## src/rtl/uart_pkg.sv

```systemverilog
// uart_pkg: shared constants, powers of ten and sequencer states for uart_num_tx.
package uart_pkg;
  localparam logic [7:0] ASCII_0 = 8'h30;
  localparam logic [7:0] ASCII_CR = 8'h0D;
  localparam logic [7:0] ASCII_LF = 8'h0A;
  localparam logic [16:0] POW10 [5] = '{17'd1, 17'd10, 17'd100, 17'd1000, 17'd10000};
  localparam int UART_DIV = 868;
  typedef enum logic [2:0] {IDLE, CONV, SEND, HOLD, WAIT, FIN} state_t;
endpackage

```

## src/rtl/bin2dec_seq.sv

```systemverilog
// bin2dec_seq: repeated-subtraction binary to BCD converter, one step per cycle.
module bin2dec_seq
  import uart_pkg::*;
(
  input  logic        clk,
  input  logic        rstn,
  input  logic        go,
  input  logic [15:0] value,
  output logic [3:0]  d4,
  output logic [3:0]  d3,
  output logic [3:0]  d2,
  output logic [3:0]  d1,
  output logic [3:0]  d0,
  output logic        valid
);
  logic        run_q, run_d, valid_q, valid_d;
  logic [2:0]  k_q, k_d;
  logic [16:0] rem_q, rem_d;
  logic [3:0]  d_q [5];
  logic [3:0]  d_d [5];
  // At k = 1 the remainder is below 10, so it is the units digit directly.
  always_comb begin
    run_d = run_q;
    k_d = k_q;
    rem_d = rem_q;
    d_d = d_q;
    valid_d = 1'b0;
    if (go) begin
      run_d = 1'b1;
      k_d = 3'd4;
      rem_d = {1'b0, value};
      d_d = '{default: 4'd0};
    end else if (run_q) begin
      if (rem_q >= POW10[k_q]) begin
        rem_d = rem_q - POW10[k_q];
        d_d[k_q] = d_q[k_q] + 4'd1;
      end else if (k_q == 3'd1) begin
        d_d[0] = rem_q[3:0];
        valid_d = 1'b1;
        run_d = 1'b0;
      end else k_d = k_q - 3'd1;
    end
  end
  always_ff @(posedge clk or negedge rstn) begin
    if (!rstn) begin
      run_q <= 1'b0;
      valid_q <= 1'b0;
      k_q <= 3'd0;
      rem_q <= '0;
      d_q <= '{default: 4'd0};
    end else begin
      run_q <= run_d;
      valid_q <= valid_d;
      k_q <= k_d;
      rem_q <= rem_d;
      d_q <= d_d;
    end
  end
  assign {d4, d3, d2, d1, d0} = {d_q[4], d_q[3], d_q[2], d_q[1], d_q[0]};
  assign valid = valid_q;
endmodule

```

## src/rtl/uart_num_tx.sv

```systemverilog
// uart_num_tx: sends a 16-bit value as decimal ASCII (optionally + CR LF)
// through the uart write port, one byte per tx_busy handshake.
module uart_num_tx
  import uart_pkg::*;
#(
  parameter bit SUPPRESS_ZEROS = 1'b1,
  parameter bit SEND_CRLF = 1'b1,
  parameter int GUARD_CYCLES = 2
) (
  input  logic        clk,
  input  logic        rstn,
  input  logic        start,
  input  logic [15:0] value,
  input  logic        tx_busy,
  output logic [7:0]  tx_data,
  output logic        tx_we,
  output logic        busy,
  output logic        done
);
  state_t      state_q, state_d;
  logic [2:0]  pos_q, pos_d, first_idx, next_pos;
  logic [3:0]  gcnt_q, gcnt_d, d4, d3, d2, d1, d0, dsel;
  logic [7:0]  tx_data_q, tx_data_d, byte_out;
  logic        tx_we_q, tx_we_d, go, conv_valid, last, fire;
  assign go = state_q == IDLE && start;
  bin2dec_seq u_conv (
    .clk(clk), .rstn(rstn), .go(go), .value(value),
    .d4(d4), .d3(d3), .d2(d2), .d1(d1), .d0(d0), .valid(conv_valid)
  );
  // Byte pointer: 4..0 select digits, 7 is CR, 6 is LF.
  assign first_idx = !SUPPRESS_ZEROS ? 3'd4 : d4 != 0 ? 3'd4 : d3 != 0 ? 3'd3 :
                     d2 != 0 ? 3'd2 : d1 != 0 ? 3'd1 : 3'd0;
  assign dsel = pos_q == 3'd4 ? d4 : pos_q == 3'd3 ? d3 : pos_q == 3'd2 ? d2 :
                pos_q == 3'd1 ? d1 : d0;
  assign byte_out = pos_q == 3'd7 ? ASCII_CR : pos_q == 3'd6 ? ASCII_LF : ASCII_0 + {4'd0, dsel};
  assign last = pos_q == 3'd6 || (pos_q == 3'd0 && !SEND_CRLF);
  assign next_pos = pos_q == 3'd0 ? 3'd7 : pos_q == 3'd7 ? 3'd6 : pos_q - 3'd1;
  assign fire = state_q == SEND && !tx_busy;
  always_ff @(posedge clk or negedge rstn) begin
    if (!rstn) state_q <= IDLE;
    else state_q <= state_d;
  end
  always_comb begin
    state_d = state_q;
    unique case (state_q)
      IDLE: state_d = start ? CONV : IDLE;
      CONV: state_d = conv_valid ? SEND : CONV;
      SEND: state_d = !tx_busy ? HOLD : SEND;
      HOLD: state_d = gcnt_q == 4'd1 ? WAIT : HOLD;
      WAIT: state_d = tx_busy ? WAIT : last ? FIN : SEND;
      FIN:  state_d = IDLE;
      default: state_d = IDLE;
    endcase
  end
  always_comb begin
    pos_d = state_q == CONV && conv_valid ? first_idx :
            state_q == WAIT && !tx_busy && !last ? next_pos : pos_q;
    tx_we_d = fire;
    tx_data_d = fire ? byte_out : tx_data_q;
    gcnt_d = fire ? 4'(GUARD_CYCLES) : state_q == HOLD ? gcnt_q - 4'd1 : gcnt_q;
    busy = state_q != IDLE;
    done = state_q == FIN;
  end
  always_ff @(posedge clk or negedge rstn) begin
    if (!rstn) begin
      pos_q <= 3'd0;
      gcnt_q <= 4'd0;
      tx_data_q <= 8'h00;
      tx_we_q <= 1'b0;
    end else begin
      pos_q <= pos_d;
      gcnt_q <= gcnt_d;
      tx_data_q <= tx_data_d;
      tx_we_q <= tx_we_d;
    end
  end
  assign tx_data = tx_data_q;
  assign tx_we = tx_we_q;
endmodule

```

## config.mk

```make
export PLATFORM = asap7
export DESIGN_NAME = uart_num_tx
export DESIGN_NICKNAME = d
export VERILOG_FILES = /design/src/rtl/uart_pkg.sv /design/src/rtl/bin2dec_seq.sv /design/src/rtl/uart_num_tx.sv
export SDC_FILE = /design/constraint.sdc
export NUM_CORES = 1
export LEC_CHECK = 0
export BUFFER_PORTS_ARGS = -buffer_cell BUFx2_ASAP7_75t_R
export CAP_MARGIN = 0
export CORE_MARGIN = 2
export CORE_UTILIZATION = 45
export CORNER = BC
export DETAILED_ROUTE_END_ITERATION = 8
export GPL_ROUTABILITY_DRIVEN = 0
export GPL_TIMING_DRIVEN = 0
export HOLD_SLACK_MARGIN = 8.0
export SLEW_MARGIN = 10
export SYNTH_ARGS = -nofsm -noshare
export SYNTH_HDL_FRONTEND = slang
export SYNTH_SLANG_ARGS = --single-unit
```

## constraint.sdc

```tcl
# times in ps, capacitances in fF
create_clock -name clk -period 403 [get_ports clk]
set_input_delay 40.3 -clock clk [delete_from_list [all_inputs] [get_ports clk]]
set_output_delay 40.3 -clock clk [all_outputs]
set_load 1 [all_outputs]
```

## asap7_excerpts/config.mk

```make
# Some lines of asap7/config.mk
# The design's config.mk overrides what is set with ?=.
export DONT_USE_CELLS          = *x1p*_ASAP7* *xp*_ASAP7*
export DONT_USE_CELLS          += SDF* ICG*
export IO_PLACER_H             ?= M4
export IO_PLACER_V             ?= M5
export MIN_ROUTING_LAYER       ?= M2
export MIN_CLK_ROUTING_LAYER   ?= M4
export MAX_ROUTING_LAYER       ?= M7
```

## asap7_excerpts/tech.lef

```lef
# Some lines of asap7/lef/asap7_tech_1x_201209.lef
LAYER M1
  TYPE ROUTING ;
  DIRECTION VERTICAL ;
  PITCH 0.036 ;
  WIDTH 0.018 ;
END M1
LAYER M2
  TYPE ROUTING ;
  DIRECTION HORIZONTAL ;
  WIDTH 0.018 ;
  PITCH 0.045 0.036 ;
END M2
LAYER M3
  TYPE ROUTING ;
  DIRECTION VERTICAL ;
  PITCH 0.036 ;
  WIDTH 0.018 ;
END M3
LAYER M4
  TYPE ROUTING ;
  DIRECTION HORIZONTAL ;
  PITCH 0.048 ;
  WIDTH 0.024 ;
END M4
LAYER M5
  TYPE ROUTING ;
  DIRECTION VERTICAL ;
  PITCH 0.048 ;
  WIDTH 0.024 ;
END M5
LAYER M6
  TYPE ROUTING ;
  DIRECTION HORIZONTAL ;
  PITCH 0.064 ;
  WIDTH 0.032 ;
END M6
LAYER M7
  TYPE ROUTING ;
  DIRECTION VERTICAL ;
  PITCH 0.064 ;
  WIDTH 0.032 ;
  TYPE ROUTING ;
  DIRECTION VERTICAL ;
END M7
# Some lines of asap7/lef/asap7sc7p5t_28_R_1x_220121a.lef
SITE asap7sc7p5t
  CLASS CORE ;
  SIZE 0.054 BY 0.270 ;
END asap7sc7p5t
```

## asap7_excerpts/setRC.tcl

```tcl
# Some lines of asap7/setRC.tcl
# kohm/um and fF/um, for estimates until the routed wires are extracted.
set_layer_rc -layer M2 -resistance 4.62311E-02 -capacitance 1.84542E-01
set_layer_rc -layer M3 -resistance 3.63251E-02 -capacitance 1.53955E-01
set_layer_rc -layer M4 -resistance 2.03083E-02 -capacitance 1.89434E-01
set_layer_rc -layer M5 -resistance 1.93005E-02 -capacitance 1.71593E-01
set_layer_rc -layer M6 -resistance 1.18619E-02 -capacitance 1.76146E-01
set_layer_rc -layer M7 -resistance 1.25311E-02 -capacitance 1.47030E-01
set_wire_rc -signal -resistance 3.23151E-02 -capacitance 1.73323E-01
set_wire_rc -clock -resistance 5.13971E-02 -capacitance 1.44549E-01
```

## asap7_excerpts/cells.lib

```liberty
/* Parts of the Liberty data used for synthesis and timing (excerpt, values as in the source). It
   holds, for a selection of cell families, the type with the most instances after synthesis of the
   first run. Some cells of the worst setup path after layout of the first run are included. Delay
   tables are given for some arcs of that path, cut to the rows and columns near its slews and
   loads. Where several tables fit an arc's edges, the slowest sets its delay; tables that set no
   delay on this path are left out. All files have the units and conditions of the first. Other
   cells, attributes and tables are omitted. */
/* asap7/lib/NLDM/asap7sc7p5t_AO_RVT_FF_nldm_211120.lib.gz */
library (asap7sc7p5t_AO_RVT_FF_nldm_211120) {
  delay_model : table_lookup;
  capacitive_load_unit (1,ff);
  leakage_power_unit : "1pW";
  time_unit : "1ps";
  voltage_unit : "1V";
  input_threshold_pct_fall : 50;
  input_threshold_pct_rise : 50;
  nom_temperature : 0;
  nom_voltage : 0.77;
  output_threshold_pct_fall : 50;
  output_threshold_pct_rise : 50;
  slew_lower_threshold_pct_fall : 10;
  slew_lower_threshold_pct_rise : 10;
  slew_upper_threshold_pct_fall : 90;
  slew_upper_threshold_pct_rise : 90;
  operating_conditions (PVT_0P77V_0C) {
    process : 1;
    temperature : 0;
    voltage : 0.77;
  }
  lu_table_template (delay_template_7x7_x1) {
    variable_1 : input_net_transition;
    variable_2 : total_output_net_capacitance;
  }
  cell (AO21x1_ASAP7_75t_R) {
    area : 0.08748;
    leakage_power () {
      value : 82.0151;
    }
    pin (Y) {
      direction : output;
      function : "(A1 * A2) + (B)";
      timing () {
        related_pin : "B";
        timing_sense : positive_unate;
        timing_type : combinational;
        when : "(!A1 * A2)";
        cell_fall (delay_template_7x7_x1) {
          index_1 ("5, 10");
          index_2 ("0.72, 1.44, 2.88");
          values ( \
            "14.9859, 17.1689, 20.9613", \
            "16.1007, 18.2854, 22.0666" \
          );
        }
      }
    }
    pin (A1) {
      direction : input;
      capacitance : 0.620008;
    }
    pin (A2) {
      direction : input;
      capacitance : 0.634173;
    }
    pin (B) {
      direction : input;
      capacitance : 0.634463;
    }
  }
}
/* asap7/lib/NLDM/asap7sc7p5t_INVBUF_RVT_FF_nldm_220122.lib.gz */
library (asap7sc7p5t_INVBUF_RVT_FF_nldm_211120) {
  lu_table_template (delay_template_7x7_x1) {
    variable_1 : input_net_transition;
    variable_2 : total_output_net_capacitance;
  }
  cell (BUFx3_ASAP7_75t_R) {
    area : 0.08748;
    pin (Y) {
      direction : output;
      function : "A";
      timing () {
        related_pin : "A";
        timing_sense : positive_unate;
        timing_type : combinational;
        cell_rise (delay_template_7x7_x1) {
          index_1 ("5, 10, 20, 40");
          index_2 ("5.76, 11.52");
          values ( \
            "16.1685, 21.4832", \
            "17.6644, 22.9715", \
            "20.3944, 25.6585", \
            "24.0605, 29.4169" \
          );
        }
      }
    }
    pin (A) {
      direction : input;
      capacitance : 0.693513;
    }
  }
  cell (INVx1_ASAP7_75t_R) {
    area : 0.04374;
    leakage_power () {
      value : 32.6162;
    }
    pin (Y) {
      direction : output;
      function : "!A";
    }
    pin (A) {
      direction : input;
      capacitance : 0.683716;
    }
  }
}
/* asap7/lib/NLDM/asap7sc7p5t_OA_RVT_FF_nldm_211120.lib.gz */
library (asap7sc7p5t_OA_RVT_FF_nldm_211120) {
  lu_table_template (delay_template_7x7_x1) {
    variable_1 : input_net_transition;
    variable_2 : total_output_net_capacitance;
  }
  cell (OA211x2_ASAP7_75t_R) {
    area : 0.11664;
    pin (Y) {
      direction : output;
      function : "(A1 * B * C) + (A2 * B * C)";
      timing () {
        related_pin : "B";
        timing_sense : positive_unate;
        timing_type : combinational;
        when : "(A1 * A2 * C)";
        cell_fall (delay_template_7x7_x1) {
          index_1 ("5, 10");
          index_2 ("1.44, 2.88");
          values ( \
            "25.5709, 28.4498", \
            "27.1545, 30.0301" \
          );
        }
      }
    }
    pin (A1) {
      direction : input;
      capacitance : 0.541166;
    }
    pin (A2) {
      direction : input;
      capacitance : 0.570419;
    }
    pin (B) {
      direction : input;
      capacitance : 0.437017;
    }
    pin (C) {
      direction : input;
      capacitance : 0.447261;
    }
  }
}
/* asap7/lib/NLDM/asap7sc7p5t_SIMPLE_RVT_FF_nldm_211120.lib.gz */
library (asap7sc7p5t_SIMPLE_RVT_FF_nldm_250407) {
  lu_table_template (delay_template_7x7) {
    variable_1 : input_net_transition;
    variable_2 : total_output_net_capacitance;
  }
  cell (AND2x2_ASAP7_75t_R) {
    area : 0.08748;
    pin (Y) {
      direction : output;
      function : "(A * B)";
      timing () {
        related_pin : "B";
        timing_sense : positive_unate;
        timing_type : combinational;
        cell_rise (delay_template_7x7) {
          index_1 ("10, 20, 40");
          index_2 ("1.44, 2.88");
          values ( \
            "16.0074, 18.5079", \
            "18.674, 21.1732", \
            "22.2, 24.7497" \
          );
        }
      }
    }
    pin (A) {
      direction : input;
      capacitance : 0.565527;
    }
    pin (B) {
      direction : input;
      capacitance : 0.577011;
    }
  }
}
/* asap7/lib/NLDM/asap7sc7p5t_SEQ_RVT_FF_nldm_220123.lib */
library (asap7sc7p5t_SEQ_RVT_FF_nldm_220123) {
  lu_table_template (delay_template_7x7) {
    variable_1 : input_net_transition;
    variable_2 : total_output_net_capacitance;
  }
  cell (DFFASRHQNx1_ASAP7_75t_R) {
    area : 0.37908;
    leakage_power () {
      value : 190.671;
    }
    pin (QN) {
      direction : output;
      function : "IQN";
      timing () {
        related_pin : "CLK";
        timing_sense : non_unate;
        timing_type : rising_edge;
        cell_rise (delay_template_7x7) {
          index_1 ("10, 20");
          index_2 ("0.72, 1.44");
          values ( \
            "38.459, 42.001", \
            "41.1668, 44.7092" \
          );
        }
      }
    }
    pin (CLK) {
      direction : input;
      capacitance : 0.503152;
    }
    pin (D) {
      direction : input;
      capacitance : 0.623429;
    }
    pin (RESETN) {
      direction : input;
      capacitance : 0.802909;
    }
    pin (SETN) {
      direction : input;
      capacitance : 1.16446;
    }
    ff (IQN,IQNN) {
      clear : "!SETN";
      clocked_on : "CLK";
      next_state : "!D";
      preset : "!RESETN";
    }
  }
}
```

* The excerpt's cells in the synthesized netlist of the first run
** Instances and area
- DFFASRHQNx1 :: count 58, total area 21.987 um^2
- AO21x1 :: count 58, total area 5.074 um^2
- INVx1 :: count 54, total area 2.362 um^2
- OA211x2 :: count 19, total area 2.216 um^2
- AND2x2 :: count 19, total area 1.662 um^2
- BUFx3 :: count 4, total area 0.350 um^2
- other types (41) :: count 284, total area 32.295 um^2
- total :: count 496, total area 65.945 um^2

* Slew, load and delay along the final worst setup path of the first run
Extracted parasitics: loads include the wires, and delays are computed at the effective capacitance, not at the whole load.
** Start of the path
- Path type :: reg-to-reg
- Launch clock arrival :: 46.8 ps
** Arc by arc
- DFFASRHQNx1 :: timing arc CLK->QN, edges rise->rise, wire delay to the input 0.0 ps, input slew 16.1 ps, fanout 1, load 1.40 fF, cell delay 43.4 ps
- BUFx6f :: timing arc A->Y, edges rise->rise, wire delay to the input 0.1 ps, input slew 18.0 ps, fanout 7, load 6.42 fF, cell delay 16.7 ps
- BUFx6f :: timing arc A->Y, edges rise->rise, wire delay to the input 0.6 ps, input slew 10.4 ps, fanout 10, load 9.96 fF, cell delay 16.0 ps
- BUFx3 :: timing arc A->Y, edges rise->rise, wire delay to the input 1.4 ps, input slew 15.0 ps, fanout 10, load 9.22 fF, cell delay 21.5 ps
- BUFx2 :: timing arc A->Y, edges rise->rise, wire delay to the input 1.5 ps, input slew 23.3 ps, fanout 10, load 9.12 fF, cell delay 28.1 ps
- AND3x1 :: timing arc B->Y, edges rise->rise, wire delay to the input 0.8 ps, input slew 31.8 ps, fanout 5, load 4.15 fF, cell delay 31.7 ps
- AND2x2 :: timing arc B->Y, edges rise->rise, wire delay to the input 0.4 ps, input slew 30.3 ps, fanout 1, load 2.30 fF, cell delay 21.9 ps
- FAx1 :: timing arc B->CON, edges rise->fall, wire delay to the input 0.1 ps, input slew 11.6 ps, fanout 6, load 4.81 fF, cell delay 30.6 ps
- OR4x1 :: timing arc D->Y, edges fall->fall, wire delay to the input 0.4 ps, input slew 56.5 ps, fanout 2, load 1.46 fF, cell delay 34.5 ps
- AND4x1 :: timing arc D->Y, edges fall->fall, wire delay to the input 0.1 ps, input slew 14.4 ps, fanout 1, load 0.62 fF, cell delay 14.7 ps
- AO22x1 :: timing arc B2->Y, edges fall->fall, wire delay to the input 0.0 ps, input slew 6.0 ps, fanout 5, load 4.43 fF, cell delay 27.2 ps
- AO221x1 :: timing arc A1->Y, edges fall->fall, wire delay to the input 0.8 ps, input slew 27.3 ps, fanout 1, load 0.54 fF, cell delay 23.4 ps
- OA211x2 :: timing arc B->Y, edges fall->fall, wire delay to the input 0.0 ps, input slew 7.8 ps, fanout 2, load 1.96 fF, cell delay 27.4 ps
- OA211x2 :: timing arc A2->Y, edges fall->fall, wire delay to the input 0.2 ps, input slew 12.6 ps, fanout 1, load 0.82 fF, cell delay 23.1 ps
- AO21x1 :: timing arc B->Y, edges fall->fall, wire delay to the input 0.1 ps, input slew 9.6 ps, fanout 1, load 0.68 fF, cell delay 15.9 ps
** End of the path
- Data arrival time :: 429.8 ps
- Data required time :: 445.9 ps
- Slack :: 16.1 ps

==> flow_metrics.env, run 1 <==
export IMPL_status="completed"
export IMPL_cts_tree="done"
export IMPL_synth_seq_area_share_pct=33.3
export IMPL_cts_setup_buffers=0
export IMPL_fin_util_pct=52.6
export IMPL_critPathTopFamily="compound AO/OA/AOI/OAI gates"
export IMPL_worstMarginPinSlew_ps=186
export IMPL_slowest_delay_ps=43
export IMPL_fp_dieH_um=16.1
export IMPL_drc=0
export IMPL_routed_wl_um=1590
export IMPL_grt_max_degree=59
export IMPL_diodes=0
export IMPL_detailed_place_hpwl_um=1200
export IMPL_path_buf_inv=4
export IMPL_leakage_uw=0.0400
export IMPL_clockBufferDepth=2
export IMPL_worstHoldStart="value[14]"
export IMPL_grtUsageTotal_pct=7.42
export IMPL_fin_ws_ps=16.1
export IMPL_clock_sinks=58
export IMPL_ios=31
export IMPL_hold_viol=0
export IMPL_slew_violations=0
export IMPL_syn_cell_area_um2=65.9
export IMPL_worstSetupPathType="reg -> reg"
export IMPL_synth_top_cell_area_share_pct=33.3
export IMPL_critPathRequiredTime_ps=446
export IMPL_grt_pass1_wl_um=2470
export IMPL_critPathLaunchType="flip-flop"
export IMPL_rsz0062_at_grt="false"
export IMPL_drtIter0Drc=164
export IMPL_powerDensity_nw_per_um2=23800
export IMPL_postSynthAreaPerCell_um2=0.133
export IMPL_synthTopCellsByCount="58 x AO21x1, 58 x DFFASRHQNx1, 54 x INVx1"
export IMPL_crit_path_start="u_conv.k_q[2]$_DFFE_PN0P_"
export IMPL_reg2reg_from="u_conv.k_q[2]$_DFFE_PN0P_"
export IMPL_crit_fanout=10
export IMPL_synth_top_cell_by_area="DFFASRHQNx1"
export IMPL_period_share_pct=96.0
export IMPL_relSlewSlack_pct=41.9
export IMPL_hp_class="in -> reg"
export IMPL_fillers=785
export IMPL_pre_cts_slack_ps=23.6
export IMPL_setup_tns_ps=0
export IMPL_path_clk_slew_ps=16
export IMPL_drive_gt1_share_pct=31.1
export IMPL_arrival_ps=430
export IMPL_setup_viol_count_final=0
export IMPL_cts_htree_levels=3
export IMPL_routedWlPerCell_um=2.31
export IMPL_vias=5305
export IMPL_firstDrtPassIters=4
export IMPL_portBuffers=28
export IMPL_ys_warn_count=1
export IMPL_cts_buffers=9
export IMPL_nNetsFinal=617
export IMPL_fin_worst_skew_ps=3.23
export IMPL_peakVddDrop_mv=4.38
export IMPL_yosysUniqueCellTypes=47
export IMPL_post_drt_via_cell_ratio=7.70
export IMPL_overflow=0
export IMPL_min_period_ps=387
export IMPL_grt_pass1_vias=4752
export IMPL_fmax_mhz=2580
export IMPL_async_flop_share_pct=100
export IMPL_fp_row_count=44
export IMPL_syn_inst=496
export IMPL_die_area_um2=259
export IMPL_ctsRootBufferMaster="BUFx4"
export IMPL_cp_cell_sequence="BUFx6f > BUFx6f > BUFx3 > BUFx2 > AND3x1 > AND2x2 > FAx1 > OR4x1 > AND4x1 > AO22x1 > AO221x1 > OA211x2 > OA211x2 > AO21x1"
export IMPL_core_area_um2=143
export IMPL_insertion_delay_ps=47
export IMPL_max_cap_violations=0
export IMPL_start_util_pct=46.1
export IMPL_chipWidth_um=16.1
export IMPL_ant_nets=0
export IMPL_area_growth_pct=14.1
export IMPL_critPathCaptureType="flip-flop"
export IMPL_synth_seq_cells=58
export IMPL_synthTopCellsByArea="DFFASRHQNx1 33%, AO21x1 7.7%, OAI22x1 4.9%"
export IMPL_cp_slowest_cell="DFFASRHQNx1"
export IMPL_ys_flop_type="DFFASRHQNx1"
## worst min-delay path, cell delays in order
cell	delay [ps]
BUFx2	10
INVx1	6
OAI22x1	6
AO21x1	14
## cell type report
class	instances	area, um2	share of cell area (%)
tie cells	60	2.62	3.49
clock buffers	13	1.74	2.31
inverters	57	2.57	3.41
multi-input cells	350	38.7	51.5
flip-flops and latches	58	22.0	29.2
plain buffers	29	2.58	3.43
clock inverters	3	0.219	0.291
repair buffers	31	2.26	3.00
well taps	88	2.57	3.41
## flip-flops by register name, summed over array words and instances, names as in the netlist
register      cells
u_conv.valid      1
tx_we             1
u_conv.d2         4
u_conv.d4         4
u_conv.k_q        3
u_conv.d1         4
tx_data           5
u_conv.rem_q     17
state_q           3
pos_q             3
u_conv.d3         4
u_conv.d0         4
gcnt_q            4
u_conv.run_q      1
## layer usage
metal / wire (um) / vias to the layer above / GRT usage [%] / part of all wire [%]
M7: 0 / - / 0 / 0
M6: 0 / 0 / 0 / 0
M5: 38 / 0 / 1.95 / 2.4
M4: 146 / 35 / 1.80 / 9.2
M3: 763 / 318 / 14.6 / 48
M2: 642 / 3010 / 17.7 / 40
M1: - / 1942 / - / -
## kinds of logic (layout without fill, tap and decap cells)
kind of cell    after synthesis  after routing  share of synthesized area (%)
flops                        58             58                           33.3
fa+ha+maj                     1              1                          0.310
other cells                   2             60                          0.133
simple gates                146            146                           21.3
xor+xnor                     21             21                           5.11
compound gates              182            182                           32.0
buf+inv                      86            133                           7.80
## power breakdown
part / switching, uW / internal, uW / leakage, uW
logic: 606 / 574 / 0.0320
registers: 102 / 314 / 0.00642
clock network: 85.0 / 112 / 0.00159
total: 793 / 1000 / 0.0400
## what timing repair did
action                    CTS  global route
hold buffers                3             0
gates resized for setup     0             0
hold endpoints to repair    3             0
## through the flow
step	total power [uW]	hold WS (ps)	instance area (um2)	cells
4_1_cts	1790	15.0	75.3	689
2_1_floorplan	1440	23.4	68.5	554
5_1_grt	1860	13.0	75.3	689
6_report	1790	16.4	75.3	689
3_3_place_gp	1590	37.9	73.1	670
3_5_place_dp	1590	38.1	73.1	670
## final timing paths
path	cells after the start	slack (ps)	endpoint
worst min register to register	1	38	tx_data[1]$_DFFE_PN0P_
worst max-delay path	14	16	u_conv.rem_q[14]$_DFFE_PN0P_
worst max register to register	14	16	u_conv.rem_q[14]$_DFFE_PN0P_
min in group asynchronous	1	30	tx_data[0]$_DFFE_PN0P_
max in group asynchronous	1	337	u_conv.rem_q[9]$_DFFE_PN0P_
worst min-delay path	4	16	u_conv.rem_q[14]$_DFFE_PN0P_
## layout by cell type, fill, tap and decap left out, types with 2 or more instances in the layout
| cell | count |
|---|---|
| BUFx3 | 4 |
| OR2x2 | 8 |
| OAI21x1 | 10 |
| OA211x2 | 19 |
| AO22x1 | 6 |
| AO221x1 | 6 |
| AND4x1 | 17 |
| NAND2x1 | 22 |
| BUFx12 | 2 |
| NOR2x1 | 14 |
| OR3x1 | 21 |
| NAND3x1 | 3 |
| AO21x1 | 58 |
| AO32x1 | 8 |
| AND2x2 | 19 |
| INVx1 | 54 |
| OR3x2 | 3 |
| OR4x2 | 2 |
| BUFx4 | 9 |
| AOI21x1 | 14 |
| AOI22x1 | 4 |
| BUFx2 | 50 |
| XOR2x2 | 7 |
| OA21x2 | 21 |
| TIELOx1 | 2 |
| DFFASRHQNx1 | 58 |
| OAI22x1 | 22 |
| AO222x2 | 4 |
| INVx3 | 5 |
| XNOR2x2 | 14 |
| BUFx6f | 5 |
| TIEHIx1 | 58 |
| OA222x2 | 2 |
| BUFx8 | 2 |
| AND3x1 | 21 |
| OR4x1 | 10 |
| AND3x2 | 2 |
| AOI211x1 | 3 |
No activity file was read; power rests on OpenSTA's default activity.
==> run 2: changes to the inputs <==
--- a/config.mk
+++ b/config.mk
@@ -8,10 +8,9 @@
 export BUFFER_PORTS_ARGS = -buffer_cell BUFx2_ASAP7_75t_R
 export CAP_MARGIN = 0
 export CORE_MARGIN = 2
-export CORE_UTILIZATION = 45
+export CORE_UTILIZATION = 35
 export CORNER = BC
 export DETAILED_ROUTE_END_ITERATION = 8
-export GPL_ROUTABILITY_DRIVEN = 0
 export GPL_TIMING_DRIVEN = 0
 export HOLD_SLACK_MARGIN = 8.0
 export SLEW_MARGIN = 10
==> constraint.sdc (replaced) <==
# times in ps, capacitances in fF
create_clock -name clk -period 465 [get_ports clk]
set_input_delay 46.5 -clock clk [delete_from_list [all_inputs] [get_ports clk]]
set_output_delay 46.5 -clock clk [all_outputs]
set_load 1 [all_outputs]
==> run 2 against run 1 <==
  * Hold slack lost 4.1 ps
  * Setup slack gained 63 ps
  * Global-route usage shrank 1.2 points
  * First-iteration DRC count grew 9.8%
  * Critical path type unchanged
  * Critical endpoint unchanged
==> flow_metrics.env, run 2 (synthesis results as in run 1) <==
export IMPL_leakage_uw=0.0394
export IMPL_largest_reg_flops=17
export IMPL_wl_m2_um=608
export IMPL_cp_cell_sequence="BUFx6f > BUFx6f > BUFx3 > BUFx2 > AND3x1 > AND2x2 > FAx1 > OR4x1 > AND4x1 > AO22x1 > AO221x1 > OA211x2 > OA211x2 > AO21x1"
export IMPL_overflow=0
export IMPL_arrival_ps=430
export IMPL_post_drt_via_cell_ratio=7.51
export IMPL_clock_sinks=58
export IMPL_drtIter0Drc=180
export IMPL_hp_class="in -> reg"
export IMPL_cts_tree="done"
export IMPL_clockBufferDepth=2
export IMPL_relSlewSlack_pct=37.5
export IMPL_dp_cells=682
export IMPL_drc=0
export IMPL_drive_gt1_share_pct=30.7
export IMPL_cp_slowest_cell="DFFASRHQNx1"
export IMPL_fmax_mhz=2590
export IMPL_fin_cells=697
export IMPL_rsz0062_at_grt="false"
export IMPL_fp_row_count=50
export IMPL_period_share_pct=83.0
export IMPL_total_power_uw=1530
export IMPL_core_area_um2=184
export IMPL_peakVddDrop_mv=4.20
export IMPL_setup_viol_count_final=0
export IMPL_path_clk_slew_ps=16
export IMPL_path_buf_inv=4
export IMPL_detailed_place_hpwl_um=1200
export IMPL_critPathCaptureType="flip-flop"
export IMPL_top_register="u_conv.rem_q"
export IMPL_fillers=967
export IMPL_ios=31
export IMPL_crit_fanout=10
export IMPL_min_period_ps=386
export IMPL_chipWidth_um=17.7
export IMPL_insertion_delay_ps=47
export IMPL_grt_pass1_wl_um=2540
export IMPL_critPathRequiredTime_ps=509
export IMPL_fin_worst_skew_ps=3.15
export IMPL_firstDrtPassIters=4
export IMPL_worstMarginPinSlew_ps=200
export IMPL_vias=5235
export IMPL_slew_violations=0
export IMPL_setup_tns_ps=0
export IMPL_powerDensity_nw_per_um2=20400
export IMPL_routabilityCongestion=0.617
export IMPL_ctsRootBufferMaster="BUFx4"
export IMPL_worstSetupPathType="reg -> reg"
export IMPL_max_cap_violations=0
export IMPL_wl_m3_um=834
export IMPL_grt_pass1_vias=4708
export IMPL_slowest_delay_ps=44
export IMPL_fp_dieH_um=17.7
export IMPL_pre_cts_slack_ps=87.7
export IMPL_portBuffers=28
export IMPL_layout_common_cells="58 x AO21x1, 58 x DFFASRHQNx1, 58 x TIEHIx1"
export IMPL_start_util_pct=35.8
export IMPL_critPathTopFamily="compound AO/OA/AOI/OAI gates"
export IMPL_cts_resized=0
export IMPL_cts_hold_buf=0
export IMPL_hold_viol=0
export IMPL_die_area_um2=314
export IMPL_cts_setup_buffers=0
export IMPL_fin_ws_ps=78.9
export IMPL_area_growth_pct=13.6
export IMPL_status="completed"
export IMPL_critPathLaunchType="flip-flop"
export IMPL_dr_wl_m4_um=149
export IMPL_grt_max_degree=59
export IMPL_diodes=0
export IMPL_cts_buffers=9
export IMPL_routedWlPerCell_um=2.33
export IMPL_cts_htree_levels=3
export IMPL_grtUsageTotal_pct=6.17
export IMPL_ant_nets=0
export IMPL_routed_wl_um=1620
export IMPL_nNetsFinal=614
==> run 2: area by class of cell <==
cell class | instances | area, um2 | share of cell area (%)
multi-input combinational | 350 | 38.7 | 51.7
sequential | 58 | 22.0 | 29.3
tap | 100 | 2.92 | 3.89
tie | 60 | 2.62 | 3.50
buffer | 29 | 2.58 | 3.44
inverter | 57 | 2.57 | 3.42
timing repair buffer | 28 | 2.04 | 2.72
clock buffer | 11 | 1.17 | 1.56
clock inverter | 4 | 0.335 | 0.447
==> run 2: worst register-to-register path: stages (launching register included) <==
cell and delay [ps]:
DFFASRHQNx1 44, BUFx6f 17, BUFx6f 18, BUFx3 23
BUFx2 28, AND3x1 31, AND2x2 22, FAx1 31
OR4x1 35, AND4x1 15, AO22x1 27, AO221x1 25
OA211x2 28, OA211x2 23, AO21x1 16
==> run 2: path summary, 6_finish.rpt <==
check | startpoint | end | slack, ps | cells past startpoint
max in group asynchronous | rstn | u_conv.rem_q[2]$_DFFE_PN0P_ | 389 | 1
min in group asynchronous | rstn | tx_data[2]$_DFFE_PN0P_ | 39 | 1
hold / removal | value[12] | u_conv.rem_q[12]$_DFFE_PN0P_ | 12 | 3
hold reg to reg | tx_data[1]$_DFFE_PN0P_ | tx_data[1]$_DFFE_PN0P_ | 38 | 1
setup / recovery | u_conv.k_q[2]$_DFFE_PN0P_ | u_conv.rem_q[14]$_DFFE_PN0P_ | 79 | 14
setup reg to reg | u_conv.k_q[2]$_DFFE_PN0P_ | u_conv.rem_q[14]$_DFFE_PN0P_ | 79 | 14
==> run 2: layer usage <==
metal / vias up / GRT usage (%) / share of wire [%]
M7: - / 0 / 0
M6: 0 / 0 / 0
M5: 0 / 1.06 / 1.7
M4: 25 / 2.44 / 9.2
M3: 293 / 12.9 / 51
M2: 2982 / 13.5 / 38
M1: 1935 / - / -
==> run 2: per-stage QoR <==
| stage | hold WS [ps] | instance area, um2 | utilization (%) |
|---|---|---|---|
| floorplan | 29.6 | 68.5 | - |
| global route | 9.63 | 74.9 | 40.6 |
| detailed placement | 38.1 | 73.4 | 39.8 |
| CTS | 10.5 | 74.9 | 40.6 |
| global placement | 37.9 | 73.4 | 39.8 |
| finish | 12.3 | 74.9 | 40.6 |
==> run 2: power by group <==
group          internal (uW)  switching (uW)
combinational            497             529
sequential               272            87.7
clock                   63.4            76.7
total                    832             693
